This design was run with modified .lib files in place of the original ASAP7 PDK's. Gate delays, capacitances and power were changed (see the excerpt below), so these are not the results of the original ASAP7. The PDK's .lef, .gds and wire RC files are unchanged.

## src/rtl/uart_tx.sv

```systemverilog
// UART transmitter: valid/ready byte input, one-entry holding register, 8-bit frames on TX
// with optional even/odd parity and one or two stop bits.
//
// state    | meaning
// ---------+---------------------------------------------------------
// S_IDLE   | line idle high, waiting for the holding register to fill
// S_START  | driving the start bit (low)
// S_DATA   | driving D0..D7, LSB first
// S_PARITY | driving the parity bit (only when PARITY != 0)
// S_STOP   | driving STOP_BITS stop bits (high)
module uart_tx #(
   parameter int CLKS_PER_BIT = 104,
   parameter int PARITY       = 0,
   parameter int STOP_BITS    = 1
) (
   input  logic       CLK,
   input  logic       RESET_N,
   input  logic [7:0] DATA_IN,
   input  logic       DATA_VALID,
   output logic       DATA_READY,
   output logic       TX,
   output logic       BUSY
);

   localparam int            CW        = (CLKS_PER_BIT > 1) ? $clog2(CLKS_PER_BIT) : 1;
   localparam logic [CW-1:0] BAUD_MAX  = CW'(CLKS_PER_BIT - 1);
   localparam logic [2:0]    STOP_LAST = 3'(STOP_BITS - 1);
   localparam logic          PAR_ODD   = (PARITY == 2);

   typedef enum logic [2:0] {S_IDLE, S_START, S_DATA, S_PARITY, S_STOP} state_t;

   state_t        state_q, state_nxt;
   logic [CW-1:0] baud_q, baud_nxt;
   logic [2:0]    bit_q, bit_nxt;
   logic [7:0]    shift_q, shift_nxt;
   logic [7:0]    hold_q, hold_nxt;
   logic          hold_full_q, hold_full_nxt;
   logic          ready_q, ready_nxt;
   logic          tx_q, tx_nxt;

   always_ff @(posedge CLK or negedge RESET_N) begin
      if (!RESET_N) begin
         state_q     <= S_IDLE;
         baud_q      <= '0;
         bit_q       <= '0;
         shift_q     <= '0;
         hold_q      <= '0;
         hold_full_q <= 1'b0;
         ready_q     <= 1'b1;
         tx_q        <= 1'b1;
      end else begin
         state_q     <= state_nxt;
         baud_q      <= baud_nxt;
         bit_q       <= bit_nxt;
         shift_q     <= shift_nxt;
         hold_q      <= hold_nxt;
         hold_full_q <= hold_full_nxt;
         ready_q     <= ready_nxt;
         tx_q        <= tx_nxt;
      end
   end

   always_comb begin
      state_nxt     = state_q;
      baud_nxt      = baud_q;
      bit_nxt       = bit_q;
      shift_nxt     = shift_q;
      hold_nxt      = hold_q;
      hold_full_nxt = hold_full_q;
      tx_nxt        = tx_q;

      // ready_q is low whenever the holding register is full, so an accept never
      // coincides with a transfer out of the holding register below.
      if (DATA_VALID && ready_q) begin
         hold_nxt      = DATA_IN;
         hold_full_nxt = 1'b1;
      end

      case (state_q)
         S_IDLE: begin
            if (hold_full_q) begin
               state_nxt     = S_START;
               shift_nxt     = hold_q;
               hold_full_nxt = 1'b0;
               baud_nxt      = '0;
               tx_nxt        = 1'b0;
            end
         end
         S_START: begin
            if (baud_q == BAUD_MAX) begin
               state_nxt = S_DATA;
               baud_nxt  = '0;
               bit_nxt   = '0;
               tx_nxt    = shift_q[0];
            end else begin
               baud_nxt = baud_q + 1'b1;
            end
         end
         S_DATA: begin
            if (baud_q == BAUD_MAX) begin
               baud_nxt = '0;
               if (bit_q == 3'd7) begin
                  bit_nxt = '0;
                  if (PARITY != 0) begin
                     state_nxt = S_PARITY;
                     tx_nxt    = (^shift_q) ^ PAR_ODD;
                  end else begin
                     state_nxt = S_STOP;
                     tx_nxt    = 1'b1;
                  end
               end else begin
                  bit_nxt = bit_q + 3'd1;
                  tx_nxt  = shift_q[bit_q + 3'd1];
               end
            end else begin
               baud_nxt = baud_q + 1'b1;
            end
         end
         S_PARITY: begin
            if (baud_q == BAUD_MAX) begin
               state_nxt = S_STOP;
               baud_nxt  = '0;
               bit_nxt   = '0;
               tx_nxt    = 1'b1;
            end else begin
               baud_nxt = baud_q + 1'b1;
            end
         end
         S_STOP: begin
            if (baud_q == BAUD_MAX) begin
               baud_nxt = '0;
               if (bit_q == STOP_LAST) begin
                  bit_nxt = '0;
                  if (hold_full_q) begin
                     state_nxt     = S_START;
                     shift_nxt     = hold_q;
                     hold_full_nxt = 1'b0;
                     tx_nxt        = 1'b0;
                  end else begin
                     state_nxt = S_IDLE;
                  end
               end else begin
                  bit_nxt = bit_q + 3'd1;
               end
            end else begin
               baud_nxt = baud_q + 1'b1;
            end
         end
         default: begin
            state_nxt = S_IDLE;
            tx_nxt    = 1'b1;
         end
      endcase

      ready_nxt = !hold_full_nxt;
   end

   assign DATA_READY = ready_q;
   assign TX         = tx_q;
   assign BUSY       = (state_q != S_IDLE) || hold_full_q;

endmodule

```

## config.mk

```make
export PLATFORM = asap7
export DESIGN_NAME = uart_tx
export DESIGN_NICKNAME = d
export VERILOG_FILES = /design/src/rtl/uart_tx.sv
export SDC_FILE = /design/constraint.sdc
export NUM_CORES = 1
export LEC_CHECK = 0
export BUFFER_PORTS_ARGS = -buffer_cell BUFx2_ASAP7_75t_R
export CORE_MARGIN = 2
export CORE_UTILIZATION = 54
export CORNER = TC
export DETAILED_ROUTE_END_ITERATION = 6
export PLACE_DENSITY = 0.77
export SLEW_MARGIN = 0
export SYNTH_ARGS = -nofsm -noshare
export SYNTH_HDL_FRONTEND = slang
export SYNTH_SLANG_ARGS = --single-unit
export TC_NLDM_LIB_FILES = /design/modified/asap7sc7p5t_AO_RVT_TT_nldm_211120.lib /design/modified/asap7sc7p5t_INVBUF_RVT_TT_nldm_220122.lib /design/modified/asap7sc7p5t_OA_RVT_TT_nldm_211120.lib /design/modified/asap7sc7p5t_SIMPLE_RVT_TT_nldm_211120.lib /design/modified/asap7sc7p5t_SEQ_RVT_TT_nldm_220123.lib
```

## constraint.sdc

```tcl
# times in ps, capacitances in fF
create_clock -name CLK -period 230 [get_ports CLK]
set_clock_uncertainty 10 [all_clocks]
set_input_delay 46 -clock CLK [delete_from_list [all_inputs] [get_ports CLK]]
set_output_delay 46 -clock CLK [all_outputs]
set_load 5 [all_outputs]
```

## asap7_excerpts/config.mk

```make
# Excerpt of asap7/config.mk
# The design's config.mk overrides what is set with ?=.
export DONT_USE_CELLS          = *x1p*_ASAP7* *xp*_ASAP7*
export DONT_USE_CELLS          += SDF* ICG*
export MIN_ROUTING_LAYER       ?= M2
export MIN_CLK_ROUTING_LAYER   ?= M4
export MAX_ROUTING_LAYER       ?= M7
```

## asap7_excerpts/tech.lef

```lef
# Excerpt of asap7/lef/asap7_tech_1x_201209.lef
LAYER M2
  TYPE ROUTING ;
  DIRECTION HORIZONTAL ;
  WIDTH 0.018 ;
  PITCH 0.045 0.036 ;
END M2
LAYER M3
  TYPE ROUTING ;
  DIRECTION VERTICAL ;
  PITCH 0.036 ;
  WIDTH 0.018 ;
END M3
LAYER M4
  TYPE ROUTING ;
  DIRECTION HORIZONTAL ;
  PITCH 0.048 ;
  WIDTH 0.024 ;
END M4
LAYER M5
  TYPE ROUTING ;
  DIRECTION VERTICAL ;
  PITCH 0.048 ;
  WIDTH 0.024 ;
END M5
LAYER M6
  TYPE ROUTING ;
  DIRECTION HORIZONTAL ;
  PITCH 0.064 ;
  WIDTH 0.032 ;
END M6
LAYER M7
  TYPE ROUTING ;
  DIRECTION VERTICAL ;
  PITCH 0.064 ;
  WIDTH 0.032 ;
  TYPE ROUTING ;
  DIRECTION VERTICAL ;
END M7
# Excerpt of asap7/lef/asap7sc7p5t_28_R_1x_220121a.lef
SITE asap7sc7p5t
  CLASS CORE ;
  SIZE 0.054 BY 0.270 ;
END asap7sc7p5t
```

## asap7_excerpts/setRC.tcl

```tcl
# Excerpt of asap7/setRC.tcl
# Resistance in kohm and capacitance in fF, per um of wire. Final timing uses extracted values instead.
set_layer_rc -layer M2 -resistance 4.62311E-02 -capacitance 1.84542E-01
set_layer_rc -layer M3 -resistance 3.63251E-02 -capacitance 1.53955E-01
set_layer_rc -layer M4 -resistance 2.03083E-02 -capacitance 1.89434E-01
set_layer_rc -layer M5 -resistance 1.93005E-02 -capacitance 1.71593E-01
set_layer_rc -layer M6 -resistance 1.18619E-02 -capacitance 1.76146E-01
set_layer_rc -layer M7 -resistance 1.25311E-02 -capacitance 1.47030E-01
set_wire_rc -signal -resistance 3.23151E-02 -capacitance 1.73323E-01
set_wire_rc -clock -resistance 5.13971E-02 -capacitance 1.44549E-01
```

## asap7_excerpts/modified/cells.lib

```liberty
/* modified .lib (not the original values) */
/* Excerpt of the modified library that the flow read. It holds, for a selection of cell families,
   the type with the most instances after synthesis of run 1. It also covers part of the worst setup
   path after synthesis of run 1. Delay tables are given for some arcs of that path, cut to the rows
   and columns near its slews and loads. The other tables are samples, cut to their first index
   points. Units and nominal conditions, the same in each file, are given once. Everything else is
   left out. */
/* /design/modified/asap7sc7p5t_AO_RVT_TT_nldm_211120.lib (modified) */
library (asap7sc7p5t_AO_RVT_TT_nldm_211120) {
  delay_model : table_lookup;
  capacitive_load_unit (1,ff);
  leakage_power_unit : "1pW";
  time_unit : "1ps";
  voltage_unit : "1V";
  nom_voltage : 0.7;
  lu_table_template (delay_template_7x7_x1) {
    variable_1 : input_net_transition;
    variable_2 : total_output_net_capacitance;
  }
  power_lut_template (power_template_7x7_x1) {
    variable_1 : input_transition_time;
    variable_2 : total_output_net_capacitance;
  }
  cell (AO21x1_ASAP7_75t_R) {
    area : 0.08748;
    leakage_power () {
      value : 107.986;
    }
    pin (Y) {
      direction : output;
      function : "(A1 * A2) + (B)";
      timing () {
        related_pin : "A1";
        timing_sense : positive_unate;
        timing_type : combinational;
        cell_rise (delay_template_7x7_x1) {
          index_1 ("5, 10, 20");
          index_2 ("0.72, 1.44");
          values ( \
            "13.1262, 15.7026", \
            "13.9984, 16.5735", \
            "15.6005, 18.1784" \
          );
        }
      }
      internal_power () {
        related_pin : "B";
        when : "(!A1 * !A2)";
        rise_power (power_template_7x7_x1) {
          index_1 ("5, 10");
          index_2 ("0.72, 1.44, 2.88");
          values ( \
            "0.0869219, 0.0904084, 0.0932627", \
            "0.0833443, 0.0866338, 0.0895931" \
          );
        }
      }
    }
    pin (A1) {
      direction : input;
      capacitance : 0.639429;
    }
    pin (A2) {
      direction : input;
      capacitance : 0.655523;
    }
    pin (B) {
      direction : input;
      capacitance : 0.656348;
    }
  }
}
/* /design/modified/asap7sc7p5t_INVBUF_RVT_TT_nldm_220122.lib (modified) */
library (asap7sc7p5t_INVBUF_RVT_TT_nldm_211120) {
  lu_table_template (delay_template_7x7_x1) {
    variable_1 : input_net_transition;
    variable_2 : total_output_net_capacitance;
  }
  cell (BUFx2_ASAP7_75t_R) {
    area : 0.0729;
    leakage_power () {
      value : 102.319;
    }
    pin (Y) {
      direction : output;
      function : "A";
    }
    pin (A) {
      direction : input;
      capacitance : 0.502222;
    }
  }
  cell (BUFx6f_ASAP7_75t_R) {
    area : 0.1458;
    pin (Y) {
      direction : output;
      function : "A";
      timing () {
        related_pin : "A";
        timing_sense : positive_unate;
        timing_type : combinational;
        cell_fall (delay_template_7x7_x1) {
          index_1 ("10, 20, 40");
          index_2 ("2.88, 5.76, 11.52, 23.04");
          values ( \
            "14.6792, 16.547, 19.674, 25.2528", \
            "17.6461, 19.4875, 22.6148, 28.1803", \
            "22.6372, 24.5699, 27.8058, 33.417" \
          );
        }
      }
    }
    pin (A) {
      direction : input;
      capacitance : 1.1307;
    }
  }
  cell (INVx1_ASAP7_75t_R) {
    area : 0.04374;
    leakage_power () {
      value : 33.2532;
    }
    pin (Y) {
      direction : output;
      function : "!A";
      timing () {
        related_pin : "A";
        timing_sense : negative_unate;
        timing_type : combinational;
        cell_rise (delay_template_7x7_x1) {
          index_1 ("5, 10, 20");
          index_2 ("0.72, 1.44");
          values ( \
            "7.18344, 10.2349", \
            "9.04733, 12.0805", \
            "12.0569, 15.8793" \
          );
        }
      }
    }
    pin (A) {
      direction : input;
      capacitance : 0.588932;
    }
  }
}
/* /design/modified/asap7sc7p5t_OA_RVT_TT_nldm_211120.lib (modified) */
library (asap7sc7p5t_OA_RVT_TT_nldm_211120) {
  lu_table_template (delay_template_7x7_x1) {
    variable_1 : input_net_transition;
    variable_2 : total_output_net_capacitance;
  }
  power_lut_template (power_template_7x7_x1) {
    variable_1 : input_transition_time;
    variable_2 : total_output_net_capacitance;
  }
  cell (OAI21x1_ASAP7_75t_R) {
    area : 0.11664;
    leakage_power () {
      value : 103.663;
    }
    pin (Y) {
      direction : output;
      function : "(!A1 * !A2) + (!B)";
      timing () {
        related_pin : "A2";
        timing_sense : negative_unate;
        timing_type : combinational;
        cell_rise (delay_template_7x7_x1) {
          index_1 ("10, 20, 40");
          index_2 ("5.76, 11.52");
          values ( \
            "31.6812, 54.1925", \
            "34.3907, 56.8676", \
            "39.7887, 62.4517" \
          );
        }
      }
      internal_power () {
        related_pin : "B";
        when : "(!A1 * A2)";
        rise_power (power_template_7x7_x1) {
          index_1 ("5, 10, 20");
          index_2 ("0.72, 1.44, 2.88");
          values ( \
            "0.278813, 0.281808, 0.28662", \
            "0.270692, 0.276115, 0.278087", \
            "0.267163, 0.268748, 0.275" \
          );
        }
      }
    }
    pin (A1) {
      direction : input;
      capacitance : 1.23476;
    }
    pin (A2) {
      direction : input;
      capacitance : 1.05727;
    }
    pin (B) {
      direction : input;
      capacitance : 1.38827;
    }
  }
}
/* /design/modified/asap7sc7p5t_SIMPLE_RVT_TT_nldm_211120.lib (modified) */
library (asap7sc7p5t_SIMPLE_RVT_TT_nldm_211120) {
  lu_table_template (delay_template_7x7_x1) {
    variable_1 : input_net_transition;
    variable_2 : total_output_net_capacitance;
  }
  cell (AND3x1_ASAP7_75t_R) {
    area : 0.08748;
    leakage_power () {
      value : 61.4636;
    }
    pin (Y) {
      direction : output;
      function : "(A * B * C)";
      timing () {
        related_pin : "A";
        timing_sense : positive_unate;
        timing_type : combinational;
        cell_rise (delay_template_7x7_x1) {
          index_1 ("5, 10, 20");
          index_2 ("0.72, 1.44, 2.88");
          values ( \
            "19.2748, 22.6033, 28.2957", \
            "20.4151, 23.7853, 29.4122", \
            "22.9373, 26.2105, 31.893" \
          );
        }
      }
    }
    pin (A) {
      direction : input;
      capacitance : 0.654628;
    }
    pin (B) {
      direction : input;
      capacitance : 0.613847;
    }
    pin (C) {
      direction : input;
      capacitance : 0.613042;
    }
  }
  cell (NAND2x1_ASAP7_75t_R) {
    area : 0.08748;
    leakage_power () {
      value : 49.2672;
    }
    pin (Y) {
      direction : output;
      function : "(!A) + (!B)";
    }
    pin (A) {
      direction : input;
      capacitance : 0.861459;
    }
    pin (B) {
      direction : input;
      capacitance : 0.861588;
    }
  }
  cell (NAND2x2_ASAP7_75t_R) {
    area : 0.1458;
    pin (Y) {
      direction : output;
      function : "(!A) + (!B)";
      timing () {
        related_pin : "B";
        timing_sense : negative_unate;
        timing_type : combinational;
        cell_fall (delay_template_7x7_x1) {
          index_1 ("20, 40, 80");
          index_2 ("1.44, 2.88");
          values ( \
            "9.84836, 12.6109", \
            "12.3897, 16.213", \
            "15.3781, 20.485" \
          );
        }
      }
    }
    pin (A) {
      direction : input;
      capacitance : 1.67218;
    }
    pin (B) {
      direction : input;
      capacitance : 1.77438;
    }
  }
  cell (NOR2x1_ASAP7_75t_R) {
    area : 0.08748;
    leakage_power () {
      value : 42.6727;
    }
    pin (Y) {
      direction : output;
      function : "(!A * !B)";
      timing () {
        related_pin : "A";
        timing_sense : negative_unate;
        timing_type : combinational;
        cell_rise (delay_template_7x7_x1) {
          index_1 ("5, 10");
          index_2 ("0.72, 1.44, 2.88");
          values ( \
            "8.45149, 11.0064, 16.0395", \
            "9.82071, 12.3957, 17.455" \
          );
        }
      }
    }
    pin (A) {
      direction : input;
      capacitance : 0.931265;
    }
    pin (B) {
      direction : input;
      capacitance : 0.945977;
    }
  }
  cell (OR3x1_ASAP7_75t_R) {
    area : 0.08748;
    leakage_power () {
      value : 74.0899;
    }
    pin (Y) {
      direction : output;
      function : "(A) + (B) + (C)";
      timing () {
        related_pin : "C";
        timing_sense : positive_unate;
        timing_type : combinational;
        cell_fall (delay_template_7x7_x1) {
          index_1 ("5, 10");
          index_2 ("1.44, 2.88");
          values ( \
            "21.1289, 25.1098", \
            "21.8894, 25.8761" \
          );
        }
      }
    }
    pin (A) {
      direction : input;
      capacitance : 0.627;
    }
    pin (B) {
      direction : input;
      capacitance : 0.586246;
    }
    pin (C) {
      direction : input;
      capacitance : 0.586549;
    }
  }
  cell (TIEHIx1_ASAP7_75t_R) {
    area : 0.04374;
    leakage_power () {
      value : 0.534868;
    }
    pin (H) {
      direction : output;
      function : "1";
    }
  }
  cell (XNOR2x2_ASAP7_75t_R) {
    area : 0.16038;
    leakage_power () {
      value : 151.384;
    }
    pin (Y) {
      direction : output;
      function : "(A * B) + (!A * !B)";
      timing () {
        related_pin : "A";
        timing_sense : positive_unate;
        timing_type : combinational;
        when : "B";
        cell_rise (delay_template_7x7_x1) {
          index_1 ("5, 10");
          index_2 ("1.44, 2.88");
          values ( \
            "20.3331, 23.7646", \
            "21.4052, 24.8363" \
          );
        }
      }
    }
    pin (A) {
      direction : input;
      capacitance : 1.06992;
    }
    pin (B) {
      direction : input;
      capacitance : 1.03438;
    }
  }
}
/* /design/modified/asap7sc7p5t_SEQ_RVT_TT_nldm_220123.lib (modified) */
library (asap7sc7p5t_SEQ_RVT_TT_nldm_220123) {
  lu_table_template (delay_template_7x7) {
    variable_1 : input_net_transition;
    variable_2 : total_output_net_capacitance;
  }
  power_lut_template (passive_power_template_7x1) {
    variable_1 : input_transition_time;
  }
  cell (DFFASRHQNx1_ASAP7_75t_R) {
    area : 0.37908;
    leakage_power () {
      value : 210.645;
    }
    pin (QN) {
      direction : output;
      function : "IQN";
      timing () {
        related_pin : "CLK";
        timing_sense : non_unate;
        timing_type : rising_edge;
        cell_fall (delay_template_7x7) {
          index_1 ("5, 10");
          index_2 ("0.72, 1.44, 2.88");
          values ( \
            "38.7141, 43.0184, 49.7399", \
            "39.9806, 44.2948, 51.0196" \
          );
        }
      }
    }
    pin (CLK) {
      direction : input;
      capacitance : 0.449012;
      internal_power () {
        when : "(!D * !RESETN * !SETN * !QN)";
        rise_power (passive_power_template_7x1) {
          index_1 ("5, 10");
          values ( \
            "0.312406, 0.309006" \
          );
        }
      }
    }
    pin (D) {
      direction : input;
      capacitance : 0.544829;
    }
    pin (RESETN) {
      direction : input;
      capacitance : 0.717596;
    }
    pin (SETN) {
      direction : input;
      capacitance : 1.04707;
    }
    ff (IQN,IQNN) {
      clear : "!SETN";
      clocked_on : "CLK";
      next_state : "!D";
      preset : "!RESETN";
    }
  }
}
```

Results with the modified .lib:
### Cells and area after synthesis of run 1, for the excerpt's cell types

Cells by type:

| cell type | number | area of all instances (um2) |
|---|---|---|
| DFFASRHQNx1 | 32 | 12.131 |
| AO21x1 | 17 | 1.487 |
| INVx1 | 15 | 0.656 |
| AND3x1 | 12 | 1.050 |
| OAI21x1 | 11 | 1.283 |
| NAND2x1 | 11 | 0.962 |
| NOR2x1 | 10 | 0.875 |
| OR3x1 | 6 | 0.525 |
| BUFx2 | 5 | 0.364 |
| BUFx6f | 4 | 0.583 |
| XNOR2x2 | 1 | 0.160 |
| NAND2x2 | 1 | 0.146 |
| TIEHIx1 | 1 | 0.044 |
| types not in the excerpt (11) | 54 | 5.745 |
| total | 180 | 26.011 |

### Worst setup path after synthesis of run 1, arc by arc

Ideal clock, no wire load.

| launch | value |
|---|---|
| path type | reg-to-reg |
| launch clock arrival | 0.0 ps |

Arcs:

| cell type | arc | edges | input slew (ps) | fanout | output load (fF) | arc delay (ps) |
|---|---|---|---|---|---|---|
| DFFASRHQNx1 | CLK to QN | rise to fall | 0.0 | 1 | 1.13 | 39.9 |
| BUFx6f | A to Y | fall to fall | 18.5 | 7 | 5.57 | 18.9 |
| OR3x1 | C to Y | fall to fall | 9.2 | 3 | 1.78 | 22.7 |
| OR5x1 | E to Y | fall to fall | 13.0 | 1 | 1.13 | 33.3 |
| BUFx6f | A to Y | fall to fall | 12.9 | 10 | 6.60 | 17.9 |
| OAI21x1 | A2 to Y | fall to rise | 10.1 | 9 | 6.68 | 35.3 |
| NAND2x2 | B to Y | rise to fall | 65.0 | 2 | 1.76 | 15.3 |
| BUFx6f | A to Y | fall to fall | 18.8 | 10 | 11.63 | 22.3 |
| OAI21x1 | B to Y | fall to rise | 14.9 | 1 | 0.54 | 8.4 |

| at the end point | value |
|---|---|
| data arrival time | 214.0 ps |
| required time | 199.1 ps |
| path slack | -14.9 ps |

Results with the modified .lib:
==> results.md, run 1 <==
Yosys:
- The count of synthesis-stage warnings from yosys is 1.
- The share of synthesized area in the top cell type comes to 0.4664.
- The most used flip-flop cell after synthesis is DFFASRHQNx1_ASAP7_75t_R.
- By count the netlist is led by DFFASRHQNx1_ASAP7_75t_R, AO21x1_ASAP7_75t_R, INVx1_ASAP7_75t_R.
- After technology mapping, the gate count stands at 180.
- By area the synthesized netlist is led by DFFASRHQNx1_ASAP7_75t_R, AOI21x1_ASAP7_75t_R, AO21x1_ASAP7_75t_R, OAI21x1_ASAP7_75t_R, AND3x1_ASAP7_75t_R.
- In this run, distinct cell masters in the synthesized netlist total 24.
- The most frequent cell after synthesis is DFFASRHQNx1_ASAP7_75t_R.
- The dominant cell type by area after synthesis is DFFASRHQNx1_ASAP7_75t_R.
- The share of the Yosys chip area taken by registers is 0.4664.
- The post-synthesis average cell area is 0.1445 sq um.
- The synthesized netlist occupies a cell area of 26.01 sq um.
- In the synthesized netlist the async set-or-reset flop fraction comes to 1.000.
- Synthesis inferred 32 register bits.

GRT:
- In the global route stage, overall resource usage came out at 0.04847.
- The via count of the first global-routing pass is between 1500 and 2000.
- The wire length of the first global-routing pass is 774 microns.
- The total overflow left after global routing is 0.
- The pin count of the biggest net entering global routing is 33.

Worst setup path:
- The worst flop-to-flop path startpoint is baud_q[1].
- The endpoint arrival time on the critical path is around 170 ps.
- The largest single stage delay on the critical path is about 48 ps.
- The critical register-to-register path endpoint is state_q[2].
- The minimum setup slack among reg-to-reg paths is 7 ps.
- For this design, the slowest cell found on the critical path is DFFASRHQNx1_ASAP7_75t_R.
- The worst register-to-register path has a depth of 5.
- STA classifies the critical path endpoint as an output pin.
- In this run the worst path has a maximum fanout of 6.
- STA classifies the critical path startpoint as a register.
- Traced cell by cell, the critical path runs through BUFx6f -> AND3x1 -> NAND2x1 -> BUFx3.
- The family with the most delay on the worst path is flip-flops.
- The type of the setup path with the least slack is register to output pin.
- The required time at the endpoint of the critical path is about 170 ps.
- The count of buffer and inverter cells on the critical path is 2.

CTS:
- TritonCTS created 5 clock buffers.
- The later pin in the worst-skew pair is clocked with a latency of about 42 ps.
- The number of clock sinks seen by CTS is 32.
- In this run the number of H-tree levels came out at 2.
- The CTS tree is built.
- The cell at the root of the clock tree is BUFx2_ASAP7_75t_R.
- Clock-pin slew was measured on the worst setup and hold paths at between 20 and 30 ps.
- In this run the deepest clock path goes through 2 buffers.

Die:
- The core region is 46.29 sq um.
- The floorplan has 25 rows.
- 14 I/O pins were placed.
- The chip width is roughly 11 microns.
- The die outline height is between 10 and 15 microns.
- The die footprint is 119.7 sq um.
- The initial core utilization is 0.5619.

Place:
- The count of buffers from port buffering is 13.
- The final weighted congestion of routability-driven global placement is 0.5902.
- The HPWL reported at the end of detailed placement is approximately 350 microns.

Power and ir drop:
- Across the VDD grid, the largest voltage drop is 5699 uV.
- The total power divided by cell area is around 28000 nW/um^2.
- Summed over all cells, the static leakage comes to around 16 nW.

Worst hold path:
- The startpoint of the worst hold path is DATA_IN[5].
- The worst hold endpoint is hold_q[5].
- The classification of the worst-slack hold path is input pin to register.
- The cell depth of the worst min-delay path is 2.

Cells and area:
- The net count reported at finish is roughly 250.
- Fill cells in the final layout number between 200 and 250.
- The relative area change from synthesis to final layout is 20.91%.
- The number of inserted diodes is 0.
- The sequential cells in the finished layout cover a total of ~12 sq um.
- Of the cells placed in the final design, the portion with a size suffix greater than 1 is 0.3004.
- The total area of multi-input combinational cells is 12.25 sq um.

Detailed routing:
- Once detail routing completed, the nets flagged for antenna violations numbered 0.
- The amount of wire on M4 after detailed routing is about 36 microns.
- The per-cell via count in the routed design is between 6 and 7.
- The post-detailed-route wirelength per cell is between 1.5 and 2 microns.
- The first-pass iteration count of the detailed router is 2.
- After detailed routing, the wire length on M2 is 177 microns.
- In this run, the number of DRC markers left after iteration 0 of detailed routing was between 40 and 50.
- The via count is ~1900.
- The routed wire length is between 400 and 500 microns.
- The M3 layer wire length in the routed design is 238 microns.
- The remaining design rule violation count is 0.

STA:
- For the pin with the worst max-slew slack, the measured transition is between 100 and 150 ps.
- Setup violations remaining at the end of the flow were counted as 0.
- The fraction of the cycle the final worst path needs is 0.9807.
- The total negative setup slack is 0 ps.
- The final count of pins violating max slew was 0.
- The shortest clock period the worst path allows after layout is roughly 230 ps.
- The relative slew slack is 0.6290.
- The highest clock rate is 4434 MHz.
- The count of endpoints failing hold in the final timing report is 0.
- Hold is met by around 7.4 ps.

Status:
- The flow ran to the end, and the final reports show no timing, DRC or antenna violations.

Flow run:
- The tool flagged a number of max-cap violations equal to 0.
-- registers in the layout, summed over array words and instances (netlist names) --
name         cells
DATA_READY       1
shift_q          8
TX               1
baud_q           7
hold_q           8
bit_q            3
state_q          3
hold_full_q      1
-- kinds of logic (layout without fill, tap and decap cells) --
logic type,count (synthesis),after routing,synth area share
xor gates and xnor gates,1,1,0.006166
buffers and inverters,24,56,0.06166
other,1,32,0.001682
and+or+nand+nor,62,62,0.2186
DFF,32,32,0.4664
AOI/OAI and AO/OA,60,60,0.2455
-- power by group --
| part | internal (W) | switching (W) | leakage [nW] |
|---|---|---|---|
| registers | 0.000290 | 0.0000527 | 3.96 |
| logic | 0.000193 | 0.000256 | 11.5 |
| clock network | 0.0000433 | 0.0000574 | 0.602 |
-- per-layer routing --
metal	vias to the layer above	share of wire	GRT usage
M3	80	0.51	0.09741
M2	1053	0.38	0.1029
M1	712	-	-
M6	0	0	0
M4	11	0.077	0.02013
M7	-	0	0
M5	0	0.028	0.01493
-- stage by stage --
step	instances	util	total power [W]	cell area (sq um)	setup slack, ps
after global placement	278	0.6472	0.0007575	29.96	14.02
after detailed placement	278	0.6472	0.0007653	29.96	9.471
after floorplan	211	-	0.0007089	27.37	-9.855
after global routing	293	0.6794	0.0009231	31.45	-0.6050
after CTS	289	0.6699	0.0008715	31.01	0.1493
final	293	0.6794	0.0008921	31.45	4.447
-- how the worst max path moves through the flow --
stage	start	end	cells after the start
2_1_floorplan	baud_q[1]	DATA_READY	8
3_3_place_gp	state_q[2]	hold_full_q	4
3_5_place_dp	state_q[2]	hold_full_q	4
4_1_cts	state_q[0]	BUSY	4
5_1_grt	state_q[1]	BUSY	4
6_report	state_q[1]	BUSY	4
-- area by class of cell --
cell class,instances,area share
clock buffers,6,0.01808
tie cells,32,0.04451
multi-input cells,123,0.3894
inverters,15,0.02086
repair buffers,33,0.08994
flip-flops and latches,32,0.3857
clock inverters,2,0.005100
well taps,50,0.04636
-- placed cells by master (no fill, tap or decap) --
| master | instances |
|---|---|
| INVx3_ASAP7_75t_R | 1 |
| AND5x1_ASAP7_75t_R | 1 |
| BUFx6f_ASAP7_75t_R | 2 |
| AO22x1_ASAP7_75t_R | 1 |
| BUFx3_ASAP7_75t_R | 19 |
| DFFASRHQNx1_ASAP7_75t_R | 32 |
| OR2x2_ASAP7_75t_R | 4 |
| AOI21x1_ASAP7_75t_R | 14 |
| OR4x1_ASAP7_75t_R | 5 |
| NOR3x1_ASAP7_75t_R | 1 |
| INVx4_ASAP7_75t_R | 1 |
| TIEHIx1_ASAP7_75t_R | 32 |
| BUFx2_ASAP7_75t_R | 17 |
| OR5x2_ASAP7_75t_R | 1 |
| INVx1_ASAP7_75t_R | 15 |
| XNOR2x2_ASAP7_75t_R | 1 |
| NAND2x2_ASAP7_75t_R | 1 |
| NAND2x1_ASAP7_75t_R | 11 |
| OA211x2_ASAP7_75t_R | 6 |
| AO21x1_ASAP7_75t_R | 17 |
| NOR2x1_ASAP7_75t_R | 10 |
| OAI21x1_ASAP7_75t_R | 11 |
| AO32x1_ASAP7_75t_R | 2 |
| BUFx10_ASAP7_75t_R | 1 |
| AND3x1_ASAP7_75t_R | 12 |
| OA21x2_ASAP7_75t_R | 9 |
| AND2x2_ASAP7_75t_R | 10 |
| OR3x1_ASAP7_75t_R | 6 |
-- repair_timing --
action / 4_1_cts / 5_1_grt
hold buffers: 0 / 0
gates cloned: 0 / 0
setup buffers: 3 / 4
setup endpoints to repair: 1 / 2
resized for setup: 1 / 3
hold endpoints to repair: 0 / 0
(Power assumes the default switching activity.)
==> run 2, diff against run 1 <==
--- a/config.mk
+++ b/config.mk
@@ -7,10 +7,11 @@
 export LEC_CHECK = 0
 export BUFFER_PORTS_ARGS = -buffer_cell BUFx2_ASAP7_75t_R
 export CORE_MARGIN = 2
-export CORE_UTILIZATION = 54
+export CORE_UTILIZATION = 66
 export CORNER = TC
+export CTS_BUF_LIST = BUFx8_ASAP7_75t_R
 export DETAILED_ROUTE_END_ITERATION = 6
-export PLACE_DENSITY = 0.77
+export PLACE_DENSITY = 0.88
 export SLEW_MARGIN = 0
 export SYNTH_ARGS = -nofsm -noshare
 export SYNTH_HDL_FRONTEND = slang
==> constraint.sdc (replaced) <==
# times in ps, capacitances in fF
create_clock -name CLK -period 290 [get_ports CLK]
set_clock_uncertainty 10 [all_clocks]
set_input_delay 58 -clock CLK [delete_from_list [all_inputs] [get_ports CLK]]
set_output_delay 58 -clock CLK [all_outputs]
set_load 5 [all_outputs]
Results with the modified .lib:
==> results.md, run 2 (same netlist as run 1, synthesis figures left out) <==
Status:
- The run finished with clean final reports.

Detailed routing:
- The M3 layer wire length in the routed design is 251 microns (+5.5%).
- The post-detailed-route wirelength per cell was 1.702 microns (+7.3%).
- The via count is 1764 (-5.0%).
- The first-pass iteration count of the detailed router is 3 (+1).
- The amount of wire on M4 after detailed routing is 49 microns (+36%).
- The number of design-rule violations left by the first detailed-router iteration was 73 (+66%).
- The per-cell via count in the routed design is 6.485 (+2.4%).
- The routed wire length came to 463 microns (-0.43%).
- The sum of routed wire segments on M2 is 157 microns (-11%).
- The final antenna-violating net count was 0 (unchanged).
- The remaining design rule violation count came to 0 (unchanged).

Die:
- The initial core utilization is 0.7052 (+0.1433).
- The number of primary I/O pins is 14 (unchanged).
- The count of standard-cell rows is 22 (-12%).
- The chip width came to 10.28 microns (-6.1%).
- The die outline height is 10.28 microns (-6.1%).
- The area of the core region was 36.89 sq um (-20%).
- The die footprint was 105.6 sq um (-12%).

CTS:
- The deepest level of the CTS H-tree is 2 (unchanged).
- The clock-pin transition on the worst setup and hold timing paths is 13 ps (-15 ps).
- The maximum buffer depth of the clock tree is 2 (unchanged).
- The CTS tree is built.
- The post-CTS setup buffer count is 0 (-3).
- The cell at the root of the clock tree is BUFx8_ASAP7_75t_R.
- The worst-skew pair later-pin latency is 39 ps (-3 ps).
- The clock buffer count from CTS is 5 (unchanged).
- The quantity of gates resized following cts is 0 (-1).
- The number of hold-repair buffers added at the cts stage is 0 (unchanged).
- The number of clock sinks seen by CTS is 32 (unchanged).

STA:
- The shortest clock period the worst path allows after layout is 250.3 ps.
- The count of endpoints failing hold in the final timing report is 0 (unchanged).
- The transition time of the tightest slew-check pin is 120.1 ps (+1.387 ps).
- Setup repair after global routing left no endpoint under its margin.
- The final count of pins violating max slew came to 0 (unchanged).
- The fraction of the cycle the final worst path needs is 0.8632.
- The highest clock rate is between 3000 and 4000 MHz.
- The relative slew slack is 0.6247 (-0.004333).
- The total negative setup slack is 0 ps (unchanged).
- The count of final setup violators came to 0 (unchanged).

Worst setup path:
- The startpoint kind of the worst setup timing path is a register.
- The endpoint arrival time on the critical path is 182 ps (+13 ps).
- The top fanout value on the critical path is 7 (+1).
- The required time at the endpoint of the critical path is 222 ps (+48 ps).
- The critical register-to-register path endpoint is shift_q[7].
- The worst register-to-register path begins at baud_q[2].
- By startpoint and endpoint, the worst setup path is classified as register to output pin.
- The depth of the worst register-to-register path is 6 (+1).
- The minimum setup slack among reg-to-reg paths is 44 ps (+37 ps).
- The kind of end point of the critical path is an output pin.

Place:
- The count of buffers from port buffering is 13 (unchanged).
- The placed cell count is 264 (-5.0%).
- The HPWL reported at the end of detailed placement is 345 microns (-1.0%).
- The post-placement cell area is 29.09 sq um (-2.9%).
- The final weighted congestion of routability-driven global placement is 0.5187 (-12%).

Cells and area:
- The top cell types in the final layout, fill and taps aside, are DFFASRHQNx1_ASAP7_75t_R, TIEHIx1_ASAP7_75t_R, AO21x1_ASAP7_75t_R, INVx1_ASAP7_75t_R, AOI21x1_ASAP7_75t_R.
- The net count reported at finish is 238 (-5.9%).
- The post-route non-filler standard cell count is 272 (-7.2%).
- The number of inserted diodes is 0 (unchanged).
- The total area of multi-input combinational cells is 12.23 sq um (-0.12%).
- The layout filler cell count is 170 (-28%).
- The share of layout cells above drive strength 1 was 0.2500 (-0.05041).
- The largest registers in the layout are hold_q (8), shift_q (8), baud_q (7).
- The summed area of non-filler cells in the final layout is 30.18 sq um (-4.0%).
- The register area is 12.13 sq um (unchanged).
- Compared with the post-synthesis result, the final layout area differs by 16.03%.

Power and ir drop:
- The total power divided by cell area is 23500 nW/um^2 (-17%).
- The worst vdd rail ir drop came to 7588 uV (+33%).
- The total design power was 0.0007091 W (-21%).
- The leakage power total is 14.57 nW (-9.3%).

GRT:
- The pin count of the biggest net entering global routing came to 33 (unchanged).
- The remaining global-route overflow is 0 (unchanged).
- The overall routing resource usage came to 0.05625 (+0.007781).
- The wire length of the first global-routing pass is 792 microns (+2.3%).
- The via count of the first global-routing pass came to 1658 (-0.36%).

Worst hold path:
- The cell depth of the worst min-delay path is 2 (unchanged).
- The worst hold path terminates at hold_q[1].
- In this run the most critical hold path is launched from DATA_IN[1].
- The min-delay analysis places its worst path in the category input pin to register.

Flow run:
- The count of max-cap constraint violations is 0 (unchanged).
==> run 2: per-stage QoR <==
stage	hold WS [ps]	setup slack [ps]	utilization
finish	26.22	39.67	0.8182
global route	25.64	33.24	0.8182
CTS	26.73	39.90	0.8182
detailed placement	33.31	47.62	0.7885
global placement	33.27	51.93	0.7885
floorplan	28.27	45.08	-
==> run 2: metal layers <==
layer | track usage | share of wire | vias up
M1 | - | - | 682
M2 | 0.1117 | 0.34 | 964
M3 | 0.1201 | 0.54 | 109
M4 | 0.02897 | 0.11 | 9
M5 | 0.01145 | 0.011 | 0
M6 | 0 | 0 | 0
M7 | 0 | 0 | -
==> run 2: layout make-up <==
| class | count | share of cell area |
|---|---|---|
| clock buffers | 5 | 0.02899 |
| clock inverters | 3 | 0.007246 |
| inverters | 15 | 0.02174 |
| multi-input cells | 123 | 0.4053 |
| flip-flops and latches | 32 | 0.4019 |
| well taps | 44 | 0.04251 |
| tie cells | 32 | 0.04638 |
| repair buffers | 18 | 0.04589 |
==> run 2: worst max-delay path: stages, from the launching register on <==
cell,delay [ps]
DFFASRHQNx1_ASAP7_75t_R,60
AND3x1_ASAP7_75t_R,42
NAND2x1_ASAP7_75t_R,16
BUFx2_ASAP7_75t_R,25
==> run 2: report_power, final <==
group	switching [W]	internal, W	total, W
registers	0.0000479	0.000232	0.000280
clock network	0.0000478	0.0000615	0.000109
logic	0.000194	0.000126	0.000320
==> run 2: worst max path at each step <==
stage,slack (ps),to,cells past startpoint,from
after CTS,40,BUSY,4,state_q[0]
after floorplan,45,DATA_READY,8,baud_q[0]
after detailed placement,48,TX,5,baud_q[2]
final,40,BUSY,3,state_q[2]
after global routing,33,BUSY,3,state_q[1]
after global placement,52,state_q[2],5,baud_q[2]
==> run 3, diff against run 2 <==
--- a/config.mk
+++ b/config.mk
@@ -11,6 +11,7 @@
 export CORNER = TC
 export CTS_BUF_LIST = BUFx8_ASAP7_75t_R
 export DETAILED_ROUTE_END_ITERATION = 6
+export MAX_ROUTING_LAYER = M5
 export PLACE_DENSITY = 0.88
 export SLEW_MARGIN = 0
 export SYNTH_ARGS = -nofsm -noshare
Results with the modified .lib:
==> results.md, run 3 (same netlist as run 1, synthesis figures left out) <==
Detailed routing:
- The post-detailed-route wirelength per cell is 1.723 microns (+1.2%).
- The via count is 1750 (-0.79%).
- The final antenna-violating net count is 0 (unchanged).
- The number of design-rule violations left by the first detailed-router iteration was 18 (-75%).
- The routed wire length is 467 microns (+0.86%).
- The per-cell via count in the routed design is 6.458 (-0.43%).
- The first-pass iteration count of the detailed router is 2 (-1).
- The remaining design rule violation count came to 0 (unchanged).

STA:
- Setup repair after global routing left no endpoint under its margin.
- The final hold slack was 27.07 ps (+0.8484 ps).
- The count of endpoints failing hold in the final timing report is 0 (unchanged).
- The count of final setup violators is 0 (unchanged).
- The transition time of the tightest slew-check pin is 114.1 ps (-5.959 ps).
- The highest clock rate is 3988 MHz (-0.18%).
- The final count of pins violating max slew is 0 (unchanged).
- The shortest clock period the worst path allows after layout was 250.8 ps (+0.4452 ps).
- The fraction of the cycle the final worst path needs came to 0.8647 (+0.001535).
- The relative slew slack was 0.6433 (+0.01862).
- The total negative setup slack is 0 ps (unchanged).

GRT:
- The remaining global-route overflow is 0 (unchanged).
- The pin count of the biggest net entering global routing was 33 (unchanged).
- The wire length of the first global-routing pass is 767 microns (-3.2%).
- The via count of the first global-routing pass was 1693 (+2.1%).
- The overall routing resource usage is 0.07060 (+0.01435).

Die:
- The initial core utilization is 0.7052 (unchanged).
- The count of standard-cell rows is 22 (unchanged).
- The number of primary I/O pins is 14 (unchanged).
- The chip width is 10.28 microns (unchanged).
- The die outline height was 10.28 microns (unchanged).
- The die footprint is 105.6 sq um (unchanged).
- The area of the core region is 36.89 sq um (unchanged).

CTS:
- TritonCTS built the clock tree.
- The clock-pin transition on the worst setup and hold timing paths is 12 ps (about the same).
- The post-CTS setup buffer count is 0 (unchanged).
- The maximum buffer depth of the clock tree is 2 (unchanged).
- The number of hold-repair buffers added at the cts stage was 0 (unchanged).
- The clock buffer count from CTS came to 5 (unchanged).
- The tree is rooted in a BUFx8_ASAP7_75t_R.
- The quantity of gates resized following cts is 0 (unchanged).
- The number of clock sinks seen by CTS was 32 (unchanged).
- The worst-skew pair later-pin latency is 38 ps (about the same).
- The deepest level of the CTS H-tree came to 2 (unchanged).

Place:
- The HPWL reported at the end of detailed placement is 354.4 microns (+2.7%).
- The post-placement cell area is 29.09 sq um (unchanged).
- The final weighted congestion of routability-driven global placement came to 0.5690 (+9.7%).
- The placed cell count is 264 (unchanged).
- The count of buffers from port buffering was 13 (unchanged).

Worst setup path:
- STA classifies the critical path endpoint as an output pin.
- The top fanout value on the critical path came to 7 (unchanged).
- The required time at the endpoint of the critical path came to 222 ps (about the same).
- The type of the setup path with the least slack is register to output pin.
- The endpoint arrival time on the critical path is 183 ps (about the same).
- The startpoint kind of the worst setup timing path is a register.

Cells and area:
- The number of inserted diodes is 0 (unchanged).
- In the layout the commonest cells are DFFASRHQNx1_ASAP7_75t_R, TIEHIx1_ASAP7_75t_R, AO21x1_ASAP7_75t_R, INVx1_ASAP7_75t_R, AOI21x1_ASAP7_75t_R.
- The largest registers in the layout are hold_q (8), shift_q (8), baud_q (7).
- The relative area change from synthesis to final layout is 16.53%.
- The share of layout cells above drive strength 1 came to 0.2467 (-0.003304).
- The net count reported at finish came to 238 (unchanged).
- The summed area of non-filler cells in the final layout is 30.31 sq um (+0.43%).
- The post-route non-filler standard cell count is 271 (-0.37%).

Power and ir drop:
- The leakage power total came to 14.78 nW (+1.4%).
- The total design power is 0.0007246 W (+2.2%).
- The worst vdd rail ir drop was 6726 uV (-11%).
- The total power divided by cell area is 23900 nW/um^2 (+1.7%).

Worst hold path:
- The tightest min-delay check is of the input pin to register type.

Flow run:
- The count of max-cap constraint violations was 0 (unchanged).

Status:
- The run finished with clean final reports.
## run 3: area by class of cell
type / count / area [sq um]
inverters: 15 / 0.6561
multi-input cells: 123 / 12.23
fillers: 181 / 6.576
flip-flops and latches: 32 / 12.13
tie cells: 32 / 1.400
repair buffers: 18 / 1.385
well taps: 44 / 1.283
clock buffers: 7 / 1.225
## run 3: per-layer routing
layer / up-vias / GRT usage / wire (microns)
M1: 681 / - / -
M2: 957 / 0.1124 / 169
M3: 104 / 0.1147 / 246
M4: 8 / 0.02155 / 44
M5: 0 / 0.01374 / 6
M6: 0 / - / 0
M7: - / - / 0
## run 3: through the flow
| stage | setup WS, ps | utilization |
|---|---|---|
| 2_1_floorplan | 45.08 | - |
| 3_3_place_gp | 51.90 | 0.7885 |
| 3_5_place_dp | 46.63 | 0.7885 |
| 4_1_cts | 38.90 | 0.8217 |
| 5_1_grt | 32.11 | 0.8217 |
| 6_report | 39.23 | 0.8217 |
## run 3: power breakdown
part | switching, W | leakage (nW) | internal (W)
Clock | 0.0000424 | 1.25 | 0.0000816
Combinational | 0.000195 | 9.56 | 0.000126
Sequential | 0.0000478 | 3.96 | 0.000232
Total | 0.000285 | 14.8 | 0.000440
## run 3: worst max-delay path, stage by stage (launching register included)
cell                     delay [ps]
DFFASRHQNx1_ASAP7_75t_R          61
AND3x1_ASAP7_75t_R               42
NAND2x1_ASAP7_75t_R              16
BUFx2_ASAP7_75t_R                25
## run 3: final timing paths
| check | to | cells after the start | slack, ps | startpoint |
|---|---|---|---|---|
| worst max-delay path | BUSY | 3 | 39 | state_q[1] |
| worst min-delay path | hold_q[1] | 2 | 27 | DATA_IN[1] |
| worst max register to register | state_q[2] | 5 | 41 | baud_q[2] |
| worst min register to register | shift_q[1] | 1 | 33 | shift_q[1] |
| max in group asynchronous | DATA_READY | 1 | 192 | RESET_N |
| min in group asynchronous | baud_q[6] | 1 | 34 | RESET_N |
